===== src/rtl/fpu_pcx_pkg.sv =====
// Shared constants and types for the PCX-to-FPU request assembler.
package fpu_pcx_pkg;

    localparam logic [4:0] PCX_FP1  = 5'b01010;
    localparam logic [4:0] PCX_FP2  = 5'b01011;
    localparam logic [7:0] OP_FADDD = 8'h42;
    localparam logic [7:0] OP_FMULD = 8'h4A;

    typedef enum logic [1:0] {
        ST_IDLE     = 2'd0,
        ST_HAVE_OP1 = 2'd1,
        ST_FULL     = 2'd2
    } pcx_state_e;

    typedef struct packed {
        logic [2:0] cpu_id;
        logic [1:0] thread_id;
        logic [7:0] opcode;
        logic [1:0] cc;
        logic [1:0] rmode;
    } fpu_meta_t;

    // Two FP2 halves belong together only if they come from the same thread and agree on the op.
    function automatic logic same_source(input fpu_meta_t a, input fpu_meta_t b);
        return (a.cpu_id == b.cpu_id) && (a.thread_id == b.thread_id) && (a.opcode == b.opcode);
    endfunction

endpackage


===== src/rtl/sat_counter.sv =====
// Up-counter that sticks at all-ones instead of wrapping.
module sat_counter #(
    parameter int WIDTH = 8
) (
    input  logic             clk,
    input  logic             rst_l,
    input  logic             inc,
    output logic [WIDTH-1:0] count
);

    logic [WIDTH-1:0] count_q, count_d;

    always_comb begin
        count_d = count_q;
        if (inc && (count_q != {WIDTH{1'b1}})) begin
            count_d = count_q + WIDTH'(1);
        end
    end

    always_ff @(posedge clk or negedge rst_l) begin
        if (!rst_l) begin
            count_q <= '0;
        end else begin
            count_q <= count_d;
        end
    end

    assign count = count_q;

endmodule


===== src/rtl/fpu_pcx_assembler.sv =====
// Collects one (FP1) or two (FP2) PCX packets into a single FPU request and
// holds it until the FPU takes it; counts protocol errors and completed requests.
module fpu_pcx_assembler
    import fpu_pcx_pkg::*;
#(
    parameter int ERR_CNT_W = 8,
    parameter int OPS_CNT_W = 16
) (
    input  logic                 clk,
    input  logic                 rst_l,
    input  logic                 pcx_valid,
    output logic                 pcx_ready,
    input  logic [4:0]           pcx_req_type,
    input  logic [2:0]           pcx_cpu_id,
    input  logic [1:0]           pcx_thread_id,
    input  logic [63:0]          pcx_data,
    input  logic [7:0]           pcx_opcode,
    input  logic [1:0]           pcx_cc,
    input  logic [1:0]           pcx_rmode,
    output logic                 fpu_req_valid,
    input  logic                 fpu_req_ready,
    output logic [63:0]          fpu_rs1,
    output logic [63:0]          fpu_rs2,
    output logic [7:0]           fpu_opcode,
    output logic [2:0]           fpu_cpu_id,
    output logic [1:0]           fpu_thread_id,
    output logic [1:0]           fpu_cc,
    output logic [1:0]           fpu_rmode,
    output logic                 err_type,
    output logic                 err_mismatch,
    output logic [ERR_CNT_W-1:0] err_count,
    output logic [OPS_CNT_W-1:0] ops_count
);

    pcx_state_e           state_q, state_d;
    logic [63:0]          rs1_q, rs1_d, rs2_q, rs2_d;
    fpu_meta_t            meta_q, meta_d, pkt_meta;
    logic                 req_valid_q, req_valid_d;
    logic                 err_type_q, err_type_d;
    logic                 err_mm_q, err_mm_d;
    logic [OPS_CNT_W-1:0] ops_q, ops_d;
    logic                 accept, is_fp1, is_fp2;

    assign accept   = pcx_valid & pcx_ready;
    assign is_fp1   = (pcx_req_type == PCX_FP1);
    assign is_fp2   = (pcx_req_type == PCX_FP2);
    assign pkt_meta = '{cpu_id: pcx_cpu_id, thread_id: pcx_thread_id, opcode: pcx_opcode,
                        cc: pcx_cc, rmode: pcx_rmode};

    always_ff @(posedge clk or negedge rst_l) begin
        if (!rst_l) begin
            state_q <= ST_IDLE;
        end else begin
            state_q <= state_d;
        end
    end

    always_comb begin
        state_d    = state_q;
        rs1_d      = rs1_q;
        rs2_d      = rs2_q;
        meta_d     = meta_q;
        err_type_d = 1'b0;
        err_mm_d   = 1'b0;
        ops_d      = ops_q;
        case (state_q)
            ST_IDLE: begin
                if (accept) begin
                    if (is_fp2) begin
                        rs1_d   = pcx_data;
                        rs2_d   = '0;
                        meta_d  = pkt_meta;
                        state_d = ST_HAVE_OP1;
                    end else if (is_fp1) begin
                        rs1_d   = '0;
                        rs2_d   = pcx_data;
                        meta_d  = pkt_meta;
                        state_d = ST_FULL;
                    end else begin
                        err_type_d = 1'b1;
                    end
                end
            end
            ST_HAVE_OP1: begin
                if (accept) begin
                    if (is_fp2 && same_source(meta_q, pkt_meta)) begin
                        rs2_d        = pcx_data;
                        meta_d.cc    = pcx_cc;
                        meta_d.rmode = pcx_rmode;
                        state_d      = ST_FULL;
                    end else if (is_fp2) begin
                        // Orphaned first half: restart the pair from this packet.
                        err_mm_d = 1'b1;
                        rs1_d    = pcx_data;
                        rs2_d    = '0;
                        meta_d   = pkt_meta;
                    end else if (is_fp1) begin
                        err_mm_d = 1'b1;
                        rs1_d    = '0;
                        rs2_d    = pcx_data;
                        meta_d   = pkt_meta;
                        state_d  = ST_FULL;
                    end else begin
                        err_type_d = 1'b1;
                    end
                end
            end
            ST_FULL: begin
                if (fpu_req_ready) begin
                    state_d = ST_IDLE;
                    ops_d   = ops_q + OPS_CNT_W'(1);
                end
            end
            default: state_d = ST_IDLE;
        endcase
        req_valid_d = (state_d == ST_FULL);
    end

    always_comb begin
        pcx_ready = (state_q == ST_IDLE) || (state_q == ST_HAVE_OP1);
    end

    always_ff @(posedge clk or negedge rst_l) begin
        if (!rst_l) begin
            rs1_q       <= '0;
            rs2_q       <= '0;
            meta_q      <= '0;
            req_valid_q <= 1'b0;
            err_type_q  <= 1'b0;
            err_mm_q    <= 1'b0;
            ops_q       <= '0;
        end else begin
            rs1_q       <= rs1_d;
            rs2_q       <= rs2_d;
            meta_q      <= meta_d;
            req_valid_q <= req_valid_d;
            err_type_q  <= err_type_d;
            err_mm_q    <= err_mm_d;
            ops_q       <= ops_d;
        end
    end

    sat_counter #(.WIDTH(ERR_CNT_W)) u_err_cnt (
        .clk   (clk),
        .rst_l (rst_l),
        .inc   (err_type_d | err_mm_d),
        .count (err_count)
    );

    assign fpu_req_valid = req_valid_q;
    assign fpu_rs1       = rs1_q;
    assign fpu_rs2       = rs2_q;
    assign fpu_opcode    = meta_q.opcode;
    assign fpu_cpu_id    = meta_q.cpu_id;
    assign fpu_thread_id = meta_q.thread_id;
    assign fpu_cc        = meta_q.cc;
    assign fpu_rmode     = meta_q.rmode;
    assign err_type      = err_type_q;
    assign err_mismatch  = err_mm_q;
    assign ops_count     = ops_q;

endmodule

===== config.mk =====
export PLATFORM = ihp-sg13g2
export DESIGN_NAME = fpu_pcx_assembler
export DESIGN_NICKNAME = d
export VERILOG_FILES = /design/src/rtl/fpu_pcx_pkg.sv /design/src/rtl/sat_counter.sv /design/src/rtl/fpu_pcx_assembler.sv
export SDC_FILE = /design/constraint.sdc
export NUM_CORES = 1
export LEC_CHECK = 0
export BUFFER_PORTS_ARGS = -buffer_cell sg13g2_buf_2
export CAP_MARGIN = 40
export CORE_MARGIN = 30
export CORE_UTILIZATION = 40
export CTS_CLUSTER_DIAMETER = 200
export DETAILED_ROUTE_END_ITERATION = 16
export GPL_TIMING_DRIVEN = 0
export PLACE_DENSITY = 0.68
export RECOVER_POWER = 25
export SLEW_MARGIN = 20
export SYNTH_ARGS = -nofsm -noshare
export SYNTH_HDL_FRONTEND = slang
export SYNTH_HIERARCHICAL = 1
export SYNTH_SLANG_ARGS = --single-unit
export TNS_END_PERCENT = 1

===== constraint.sdc =====
create_clock -name clk -period 1.4 [get_ports clk]
set_input_delay 0.14 -clock clk [delete_from_list [all_inputs] [get_ports clk]]
set_output_delay 0.14 -clock clk [all_outputs]
set_load 0.03 [all_outputs]

==> results.txt, run 1 <==
The flow ran to the end, but the final reports show violations. The checks that failed: max-fanout violations, negative setup slack. After routing the design area is 20,500 sq um.

The total of buffers placed on input and output ports is roughly 260. The number of max-fanout violations in the final report is 1. The minimum hold slack is a little under 0.04 ns. The number of cells on the worst hold path is 3. The TritonCTS buffer count is just under 50.

For this run, the post-layout net count is about 1.2k. The overall die area came out at 60,100 sq um. The number of buffer and inverter instances along the worst setup path came out at 3. The worst setup path is captured at a register. The min-delay analysis places its worst path in the category in2reg. The number of antenna diodes came out at 0. In the final layout, the share of cells above drive strength 1 is about a third. The number of cells on the worst reg-to-reg path came out at 10. The maximum clock frequency came out at around 670 MHz. The global-route wire length before repair is between 50,000 and 60,000 microns.

The area growth from synthesis to layout came out at 49.7%. The analysis attributes to cell leakage a power of slightly above 1000 nW. After detailed routing, the number of remaining DRC violations is 0.

Summing every instance area after synthesis gives roughly 14,000 sq um. The number of I/O pins came out at 263. Summing internal, switching and leakage power gives around 15 mW.

The final count of pins violating max slew came out at 0. In this run the core area contains 48 standard-cell rows. For the finished layout, the period the worst path requires is approximately 1.5 ns. In this design, the largest share of critical-path delay is due to simple AND/OR/NAND/NOR gates. The startpoint identified for the worst hold timing path is pcx_req_type[0]. The worst-skew pair later-pin latency came out at roughly 0.37 ns. The final critical path takes up 106% of the cycle. The least setup slack across all paths after layout is -0.0893 ns. During synthesis, Yosys emitted a total of 4 warnings.

The aggregate negative setup slack came out at -1.36 ns. Power spread over the standard cell area amounts to approximately 700 nW/um^2. The biggest area consumer among synthesized cells is sg13g2_dfrbpq_1.

The data arrival at the endpoint of the critical path came out at 1.74 ns. The number of max-cap violations is 0. The worst slew slack as a fraction of its limit came out at roughly nine tenths. Of the post-synthesis cell area, the dominant cell type holds 61.8%. In this run the worst setup path begins at fpu_req_valid. The final number of setup-violating endpoints came out at 34. Walking the worst path, the cells encountered are nor2b_1, buf_2, nand4_1, buf_4, inv_2, nand2_2, o21ai_1, and4_2, and4_1, mux2_1.

The per-instance average area after synthesis is slightly above 20 sq um. The wire length reported by the detailed router is just over 40,000 microns. The most used standard cell by instance count after synthesis is sg13g2_dfrbpq_1.

The placeable core region is 33,500 sq um. The die is roughly 250 microns wide. The utilization of the core after routing came out at 61.2%.

The critical path depth in cells is 10. TritonCTS built the clock tree. The simple-gate share of the synthesized area is between 10% and 20%. Setup repair after global routing could not meet its margin everywhere. The total placed cells including tap cells is approximately 1,000. By area the synthesized netlist is led by sg13g2_dfrbpq_1 (62%), sg13g2_mux2_1 (11%), sg13g2_nand2_1 (7.5%), sg13g2_o21ai_1 (4.6%), sg13g2_and2_1 (4.5%). The effective utilization at floorplan came out at 40.9%. The remaining antenna violation count after routing is 0. Using the TritonRoute via totals, the vias-per-cell ratio works out to between 5 and 6. The number of global-route vias before repair is between 7k and 8k. The half-perimeter wire length after placement came out at a little over 30,000 microns. The total count of hold-check failures in the final report came to 0. The flow inserted 0 tap cells. The largest net degree at the start of global routing came out at 17. The clock transition time at the flip-flop clock pins of the worst setup and hold paths is about 0.03 ns. The delay of the slowest cell on the worst path came out at 0.21 ns.

Summing all placed instances gives a cell area of roughly 17,000 sq um. The critical path is of the reg2reg type. Synthesis produced ~670 cells.

The synthesized netlist devotes under 10% of its cell area to compound gates. The cell with the largest stage delay on the worst path is sg13g2_and4_2. The total iterations of the first detailed-routing run came out at 4. The critical-path maximum fanout came out at 7. The leftover overflow at the end of global routing came out at 0. Among all flip-flop cells after synthesis, the most frequent one is sg13g2_dfrbpq_1. The largest family of logic cells by synthesized area is simple AND/OR/NAND/NOR gates. In this run the vertical extent of the chip is around 250 microns. The share of synthesized area occupied by flip-flops and latches is approximately three fifths.

In this run the critical register-to-register path is launched from fpu_req_valid. The final standard cell count with taps included and fillers excluded is around 1.2k. The maximum VDD drop is 0.0127 V.

The startpoint type of the worst setup path is a register. The tree is rooted in a sg13g2_buf_8. The multiplexer fraction of the synthesized cell area came out at 11.1%. The flip-flop and latch count after synthesis is around 170. The first routing iteration left roughly 370 violations. The required time of the worst setup path is roughly 1.7 ns. The total global routing track utilization came out at 8.72%. The worst clock skew came out at roughly 0.0093 ns. The XOR/XNOR share of the synthesized area came out at 3.07%.

The number of nets produced by synthesis is 757. At the pin with the least slew margin, the transition time is between 0.2 and 0.3 ns. The H-tree depth is 5. The routed length per placed instance came out at 35.2 microns.

The post-placement worst setup slack is -0.663 ns. CTS saw about 170 sinks. The congestion estimate from routability-driven global placement came to approximately 0.58. The number of distinct standard cells referenced by the synthesized netlist came out at 27. The via count of the routed design came out at between 6k and 7k.

The number of antenna violations at the first check in global routing was 0. The longest clock path from root to sink contains 3 buffers. By count the netlist is led by sg13g2_dfrbpq_1 (173), sg13g2_nand2_1 (141), sg13g2_mux2_1 (84).
[registers in the layout, indices dropped and copies added (netlist names)]
register and cells:
u_err_cnt/count 8, fpu_rs2 64, fpu_req_valid 1, err_type 1
fpu_opcode 8, state_q 1, err_mismatch 1, fpu_cpu_id 3
fpu_rmode 2, fpu_rs1 64, fpu_thread_id 2, ops_count 16
fpu_cc 2
[where the power goes]
part | internal, mW | switching [mW] | total (mW)
combinational | 0.824 | 1.17 | 1.99
clock | 3.42 | 1.69 | 5.11
sequential | 7.42 | 0.261 | 7.68
[final cells by class]
class                      count  area [sq um]
fill                        1625         13000
sequential                   173          8490
timing repair buffer         432          4950
multi-input combinational    444          4800
clock buffer                  49          1500
buffer                        41           666
clock inverter                13          70.8
inverter                       9          50.8
[worst paths after layout]
kind,to,slack (ns)
setup / recovery,u_err_cnt/count[6],-0.09
hold / removal,state_q[0],0.04
setup reg to reg,u_err_cnt/count[6],-0.09
hold reg to reg,ops_count[15],0.28
max in group asynchronous,ops_count[7],0.35
min in group asynchronous,fpu_rs2[61],0.33
[logic make-up after synthesis]
kind of cell / count (synthesis)
xor+xnor: 29
simple gates: 254
flops: 173
compound gates: 77
mux: 84
buf+inv: 50
[cells in the final DEF (no fill, tap or decap)]
cell,n
sg13g2_and4_1,2
sg13g2_nor3_2,1
sg13g2_nor2_1,6
sg13g2_and2_1,65
sg13g2_nor4_2,3
sg13g2_nand3_1,10
sg13g2_nor2_2,2
sg13g2_a21oi_2,3
sg13g2_nand3b_1,1
sg13g2_xor2_1,6
sg13g2_inv_2,1
sg13g2_a21oi_1,4
sg13g2_nor3_1,4
sg13g2_buf_1,79
sg13g2_nand4_1,6
sg13g2_dlygate4sd3_1,83
sg13g2_mux2_1,84
sg13g2_nand2_1,140
sg13g2_a21o_1,1
sg13g2_and2_2,3
sg13g2_inv_1,21
sg13g2_and3_1,1
sg13g2_dfrbpq_2,8
sg13g2_buf_4,9
sg13g2_xnor2_1,23
sg13g2_o21ai_1,69
sg13g2_buf_8,47
sg13g2_nand2_2,1
sg13g2_nand2b_1,6
sg13g2_buf_2,271
sg13g2_and4_2,1
sg13g2_or4_1,1
sg13g2_buf_16,33
sg13g2_nor2b_1,1
sg13g2_dfrbpq_1,165
[per-layer routing]
layer / wire [microns] / vias up / track usage (%) / share of wire, %
Metal1: - / 3347 / - / -
Metal2: 20800 / 3118 / 20.6 / 51
Metal3: 19200 / 99 / 14.8 / 47
Metal4: 797 / 0 / 0.0781 / 2.0
Metal5: 0 / - / 0 / 0
[timing repair]
| item | 4_1_cts | 5_1_grt |
|---|---|---|
| gates resized for setup | 72 | 34 |
| setup buffers | 14 | 6 |
| setup endpoints to repair | 137 | 140 |
| pin swaps | 18 | 47 |
| endpoints found under the hold margin | 83 | 0 |
| hold buffers | 83 | 0 |
[worst register-to-register path, stage by stage (launching register included)]
cell,delay [ns]
sg13g2_dfrbpq_2,0.20
sg13g2_nor2b_1,0.06
sg13g2_buf_2,0.11
sg13g2_nand4_1,0.11
sg13g2_buf_4,0.14
sg13g2_inv_2,0.04
sg13g2_nand2_2,0.05
sg13g2_o21ai_1,0.12
sg13g2_and4_2,0.21
sg13g2_and4_1,0.16
sg13g2_mux2_1,0.17
Power figures use the tool's default switching activity.
==> run 2, diff against run 1 <==
--- a/config.mk
+++ b/config.mk
@@ -7,12 +7,12 @@
 export LEC_CHECK = 0
 export BUFFER_PORTS_ARGS = -buffer_cell sg13g2_buf_2
 export CAP_MARGIN = 40
-export CORE_MARGIN = 30
+export CORE_MARGIN = 24
 export CORE_UTILIZATION = 40
 export CTS_CLUSTER_DIAMETER = 200
 export DETAILED_ROUTE_END_ITERATION = 16
 export GPL_TIMING_DRIVEN = 0
-export PLACE_DENSITY = 0.68
+export PLACE_DENSITY = 0.75
 export RECOVER_POWER = 25
 export SLEW_MARGIN = 20
 export SYNTH_ARGS = -nofsm -noshare
==> constraint.sdc (replaced) <==
create_clock -name clk -period 1.4 [get_ports clk]
set_input_delay 0.21 -clock clk [delete_from_list [all_inputs] [get_ports clk]]
set_output_delay 0.21 -clock clk [all_outputs]
set_load 0.03 [all_outputs]
==> run 2 against run 1 <==
Net effect: the flow still finishes with violations (max-fanout violations, negative setup slack); utilization decreased by 4.0 points; die area decreased by 9.6%; wire length decreased by 9.7%; sequential share of layout area increased by 2.8 points; worst hold slack got worse by 0.013 ns; clock-buffer cell count increased by 1; combinational power decreased by 9%; register-to-register slack about the same; critical path depth decreased by 1; flip-flop and latch count unchanged; via count decreased by 5.2%; critical path type unchanged; largest cell class unchanged.
==> results.txt, run 2 (same netlist as run 1, synthesis figures left out) <==
The flow ran to the end, but the final reports show violations. The final reports fail on max-fanout violations, negative setup slack. The internal cell power is 11.5 mW. The net count of the finished layout is around 1.2k.

The part of the total power dissipated in sequential elements is between 50% and 60%. The first detailed-routing pass ran for 4 iterations. The combinational share of power is 12.5%. The effective utilization at floorplan came out at between 40% and 50%. The worst-margin pin slew came out at 0.293 ns. The worst hold path begins at pcx_data[16].

roughly 260 I/O pins were placed. The total number of tap cells is 0. In the layout the commonest cells are sg13g2_buf_2 (270), sg13g2_dfrbpq_1 (171), sg13g2_nand2_1 (140).

The die extent in x is 233 microns. The number of vias per cell is around 5.7. The final non-filler cell area came out at about 19,000 sq um. The wire length reported by the detailed router is about 37,000 microns. The critical-path maximum fanout is 4. The register-to-register setup slack came out at -0.1 ns. In this run the power spent charging and discharging nets is slightly above 3 mW. The startpoint identified for the worst register-to-register timing path is fpu_cpu_id[1]. Data on the critical path arrives at its endpoint at between 1.5 and 2 ns. The startpoint type of the worst setup path is a register. The share of total power dissipated in the clock network is 34.8%. The largest net degree at the start of global routing is 17. The critical path class is reg2reg. The post-layout minimum cycle time came out at 1.50 ns. The number of antenna violations at the first check in global routing is 0. Setup total negative slack on the finished layout was measured at -5.85 ns.

The number of DRC violations after detailed routing came out at 0. The kind of end point of the critical path is a register. The number of max-cap violations is 0. The routed length per placed instance is 33.8 microns. The total area inside the core boundary comes to between 30,000 and 40,000 sq um. The overall die area is 54,400 sq um. The leftover overflow at the end of global routing is 0.

The number of max-fanout violations in the final report is 1. The power density relative to cell area is 758 nW/um^2. The maximum VDD drop came out at roughly 0.013 V. The repair_antennas step left the layout with diodes totalling 0. The required time of the worst setup path came out at around 1.7 ns. The leakage power figure came out at between 1000 and 1500 nW. The area growth from synthesis to layout came out at 40.0%.

The worst clock skew is between 0.009 and 0.01 ns. The tree built by TritonCTS fans out to 173 sinks. The worst slew slack as a fraction of its limit is 88.3%. The H-tree depth is 5. The last weighted congestion value of the routability-driven placer came out at 0.590. The clock transition time at the flip-flop clock pins of the worst setup and hold paths is about 0.03 ns.

The buffer cell driving the clock tree root is sg13g2_buf_8. TritonCTS built the clock tree. The filler cell count came out at about 1.7k.

The endpoint identified for the worst register-to-register timing path is u_err_cnt/count[4]. The total count of hold-check failures in the final report came out at 0. The most frequent standard cell in the layout excluding fill and tap cells is sg13g2_buf_2. The global-route wire length before repair came out at ~53,000 microns. In this run the cell area measured after placement is around 17,000 sq um. During placement, the flow inserted port buffers numbering about 260. The largest buffer count on any clock path came out at 3. The final number of setup-violating endpoints came out at around 110. The worst-skew pair later-pin latency came out at ~0.37 ns. The number of cells on the worst reg-to-reg path is 9.

Setup repair after global routing could not meet its margin everywhere. The floorplan die height came out at around 230 microns. The half-perimeter wire length after placement is between 20,000 and 30,000 microns. For this run, the top clock speed supported by timing is 667 MHz. The critical path ends at u_err_cnt/count[4]. The TritonCTS buffer count is slightly below 50. The final count of pins violating max slew is 0.

The number of global-route vias before repair came out at 6,717. The count of nets left with antenna violations once routing finished came out at 0. Cells with a size suffix above 1 make up 33.6% of the layout. The least setup slack across all paths after layout is -0.0985 ns. The count of routing violations after the opening detailed-route iteration came out at ~320. Tracing the worst setup path back leads to its startpoint at fpu_cpu_id[1]. The worst hold path belongs to the class in2reg.

The number of cell rows came out at between 40 and 50. The via count of the routed design came out at slightly above 6k. The share of the clock period used by the worst path is 107%. Of the total power, the share spent switching nets is 20.7%. The total global routing track utilization came out at 8.78%.
[run 2: area by class of cell]
cell class                      instances  area [sq um]  share of cell area (%)
Multi-Input combinational cell        444          4780                    24.9
Clock buffer                           50          1510                    7.87
Sequential cell                       173          8480                    44.2
Timing Repair Buffer                  361          3690                    19.2
Buffer                                 41           621                    3.23
Inverter                                9          50.8                   0.265
Clock inverter                         13          70.8                   0.369
[run 2: metal layers]
metal   vias up  track usage (%)  share of wire [%]  wire, microns
Metal1     3191                -                  -              -
Metal5        -                0                  0              0
Metal3       90             15.1                 48          17600
Metal2     2940             20.4                 51          18700
Metal4        0           0.0801                1.4            516
[run 2: power by group through the flow]
stage / clock [mW] / combinational [mW] / sequential (mW)
after CTS: 5.12 / 1.82 / 7.66
after global placement: 0 / 1.69 / 7.72
final: 5.07 / 1.82 / 7.67
after global routing: 5.34 / 1.95 / 7.71
after floorplan: 0 / 0.434 / 8.17
after detailed placement: 0 / 1.76 / 7.71
[run 2: worst min-delay path by stage]
stage | to | slack (ns) | cells past startpoint
3_5_place_dp | ops_count[15] | 0.27 | 1
3_3_place_gp | ops_count[15] | 0.27 | 1
6_report | fpu_rs2[16] | 0.03 | 3
5_1_grt | fpu_rs2[47] | 0.0002 | 3
2_1_floorplan | err_mismatch | 0.28 | 2
4_1_cts | fpu_rs2[21] | 0.00005 | 3
[run 2: worst max-delay path, stage by stage, from the launching register on]
cell and delay, ns:
sg13g2_dfrbpq_2 0.18, sg13g2_xnor2_1 0.11, sg13g2_nand3_1 0.19, sg13g2_nor4_2 0.22, sg13g2_buf_1 0.14, sg13g2_and2_1 0.10
sg13g2_o21ai_1 0.08, sg13g2_and4_2 0.12, sg13g2_and2_2 0.10, sg13g2_mux2_1 0.13
[run 2: metrics by stage]
stage               util (%)  setup slack (ns)  hold slack, ns  total power [mW]  instances
finish                  57.3           -0.0985          0.0264              14.6       1091
global route            57.3            -0.210        0.000245              15.0       1091
CTS                     56.8            -0.184       0.0000477              14.6       1083
floorplan                  -           -0.0592           0.285              8.60        667
detailed placement      49.5            -0.715           0.273              9.47        997
global placement        48.1             -1.19           0.269              9.41        929
[run 2: timing repair]
item                                    CTS  global route
resized for setup                        70            10
pin swaps                                46            24
hold endpoints to repair                 12             5
setup buffers                            11             3
endpoints found under the setup margin  138           150
hold buffers                             12             5
==> run 3, diff against run 2 <==
==> constraint.sdc (replaced) <==
create_clock -name clk -period 1.4 [get_ports clk]
set_input_delay 0.07 -clock clk [delete_from_list [all_inputs] [get_ports clk]]
set_output_delay 0.07 -clock clk [all_outputs]
set_load 0.03 [all_outputs]
==> run 3 against run 2 <==
Net effect: the flow still finishes with violations (max-fanout violations, negative setup slack); worst hold slack better by 0.015 ns; combinational power is 8% higher; flip-flop and latch count unchanged; sequential share of layout area fell by 2.6 points; setup slack got worse by 0.0079 ns; critical path depth rose by 1; non-clock buffer count rose by 69; fmax down 0.52%; total power grew 1.1%; design area grew 6.4%; clock power hardly changed; cell count up 6.3%.
==> results.txt, run 3 (same netlist as run 1, synthesis figures left out) <==
The data arrival at the endpoint of the critical path came out at 1.75 ns. The TritonCTS buffer count is 49. The worst-margin pin slew is approximately 0.3 ns. Of all nets on the critical path, the largest fanout is 8.

The floorplan step defined a die boundary enclosing around 54,000 sq um. For flop-to-flop paths, the worst setup slack is -0.11 ns. The number of antenna diodes is 0. The final reports fail on max-fanout violations, negative setup slack. The share of the clock period used by the worst path is 108%.

Setup repair after global routing could not meet its margin everywhere. Counting every sink on the clock net gives approximately 170. The number of antenna violations at the first check in global routing was 0. In this run the remaining antenna-violating nets after routing total 0. The flow ran to the end, but the final reports show violations. The worst-skew pair later-pin latency came out at 0.38 ns.

The count of routing violations after the opening detailed-route iteration is 382. The number of global-route vias before repair came out at between 7k and 8k. In this run the most critical hold path is launched from pcx_req_type[1].

The power density relative to cell area came out at slightly above 700 nW/um^2. The half-perimeter wire length after placement is ~29,000 microns. The total count of hold-check failures in the final report came out at 0.

The post-layout minimum cycle time came out at ~1.5 ns. The die is 233 microns tall. STA classifies the critical path endpoint as a register. After routing the design area is 20,400 sq um.

The most used cell along the critical path is sg13g2_buf_8. The number of DRC violations after detailed routing is 0. The utilization of the core after routing came out at 60.9%. The delay of the slowest cell on the worst path is around 0.22 ns.

The total iterations of the first detailed-routing run came out at 4. The effective utilization at floorplan is 40.9%. The number of cells on the worst hold path came out at 5. The wire length reported by the detailed router is about 39,000 microns. The cell sitting at the root of the clock tree is a sg13g2_buf_8. The leftover overflow at the end of global routing is 0. Walking the worst path, the cells encountered are nor2b_1, buf_2, buf_1, buf_8, buf_8, nand2_1, o21ai_1, and4_2, and4_1, mux2_1. At the worst endpoint, the required time is about 1.7 ns. The kind of cell with the highest combined delay on the critical path is simple AND/OR/NAND/NOR gates. Entering global routing, the biggest net connects 17 pins. The tightest min-delay check is of the in2reg type. The area growth from synthesis to layout is 49.0%. The startpoint type of the worst setup path is a register. The total global routing track utilization is under 10%. The final number of setup-violating endpoints is 100. The number of max-fanout violations in the final report is 1. The routed length per placed instance came out at between 30 and 40 microns.

The last weighted congestion value of the routability-driven placer is ~0.59. The path with the worst hold slack has its endpoint at fpu_req_valid. The number of vias per cell came out at 5.73.

The routed length on Metal2 came out at roughly 20,000 microns. The number of cell rows came out at 48. The clock transition time at the flip-flop clock pins of the worst setup and hold paths came out at 0.03 ns. The via count of the routed design is about 6.6k.

The worst register-to-register path begins at fpu_req_valid. The die extent in x is 233 microns. The routed design uses 814 microns of Metal4 wire. The largest buffer count on any clock path is 3. The filler cell count is between 1.5k and 2k.

The fraction of final layout cells sized beyond drive strength 1 is a little under a third. The H-tree depth is 5. The final count of pins violating max slew is 0. The worst pin sits at a relative slew slack of roughly nine tenths. The leakage power figure is ~1000 nW. The number of max-cap violations came out at 0. On the critical path, the stage with the largest delay is an instance of sg13g2_and4_2.

The total number of tap cells is 0. The least setup slack across all paths after layout came out at -0.106 ns. Input and output buffers added on the ports amount to roughly 260.

The number of buffer and inverter instances along the worst setup path came out at 4. The number of cells on the worst reg-to-reg path is 10. The worst setup path is of the reg2reg kind.

The maximum clock frequency is 664 MHz. The global-route wire length before repair is around 56,000 microns. The net count of the finished layout is approximately 1.2k. In this run the critical register-to-register path is captured at u_err_cnt/count[6]. The top cell types in the final layout, fill and taps aside, are sg13g2_buf_2 (267), sg13g2_dfrbpq_1 (168), sg13g2_nand2_1 (140).

The placeable core region came out at ~34,000 sq um. The most frequent standard cell in the layout excluding fill and tap cells is sg13g2_buf_2. The cell area reported after detailed placement came out at 16,600 sq um. In the detailed route, the total length drawn on Metal3 is ~18,000 microns. The number of I/O pins came out at about 260. VDD sags by at most approximately 0.0097 V. TritonCTS built the clock tree. The worst clock skew is 0.0270 ns.
## run 3: cell types whose count changed in the layout (fill, tap and decap cells not counted), sizes merged
cell         before  now
dlygate4sd3      17   86
## run 3: tightest hold or removal path, stage by stage
cell and delay, ns:
sg13g2_buf_2 0.07, sg13g2_nand4_1 0.07, sg13g2_nor3_1 0.06, sg13g2_nand4_1 0.05
sg13g2_nand2_1 0.05
## run 3: how the worst max path moves through the flow
stage / cells past startpoint / startpoint / end
floorplan: 10 / fpu_req_valid / u_err_cnt/count[6]
global placement: 1 / rst_l / fpu_rs1[50]
detailed placement: 10 / fpu_cpu_id[1] / fpu_rs1[62]
CTS: 10 / fpu_cpu_id[1] / fpu_rs1[62]
global route: 9 / fpu_cpu_id[1] / u_err_cnt/count[4]
finish: 10 / fpu_req_valid / u_err_cnt/count[6]
## run 3: layer usage
layer / GRT usage [%] / vias up / share of wire (%)
Metal1: - / 3339 / -
Metal2: 22.5 / 3175 / 52
Metal3: 15.4 / 127 / 46
Metal4: 0.136 / 0 / 2.1
Metal5: 0 / - / 0
## run 3: through the flow
step                power, mW  setup WS, ns  instances  hold slack (ns)  setup TNS, ns
floorplan                8.60       -0.0507        667            0.167        -0.0507
global placement         9.41         -1.05        929            0.245        -179.11
detailed placement       9.47        -0.634        997            0.248         -49.29
CTS                      14.7        -0.184       1157           0.0127         -14.91
global route             15.2        -0.237       1160           0.0570         -18.94
finish                   14.7        -0.106       1160           0.0416          -3.86
## run 3: area by class of cell
| type | instances | area, sq um | area share [%] |
|---|---|---|---|
| Buffer | 41 | 637 | 3.12 |
| Inverter | 9 | 50.8 | 0.249 |
| Clock buffer | 50 | 1510 | 7.40 |
| Multi-Input combinational cell | 444 | 4780 | 23.4 |
| Clock inverter | 13 | 70.8 | 0.346 |
| Timing Repair Buffer | 430 | 4910 | 24.0 |
| Sequential cell | 173 | 8480 | 41.5 |
## run 3: timing repair
| item | 4_1_cts | 5_1_grt |
|---|---|---|
| setup buffers | 11 | 3 |
| resized for setup | 70 | 21 |
| pin swaps | 46 | 24 |
| endpoints found under the setup margin | 138 | 150 |
| gates cloned | 0 | 0 |
| hold endpoints to repair | 148 | 0 |
| hold buffers | 86 | 0 |
## run 3: where the power goes
part	switching, mW	internal, mW
Clock	1.65	3.43
Combinational	1.15	0.805
Sequential	0.260	7.41
Total	3.07	11.6
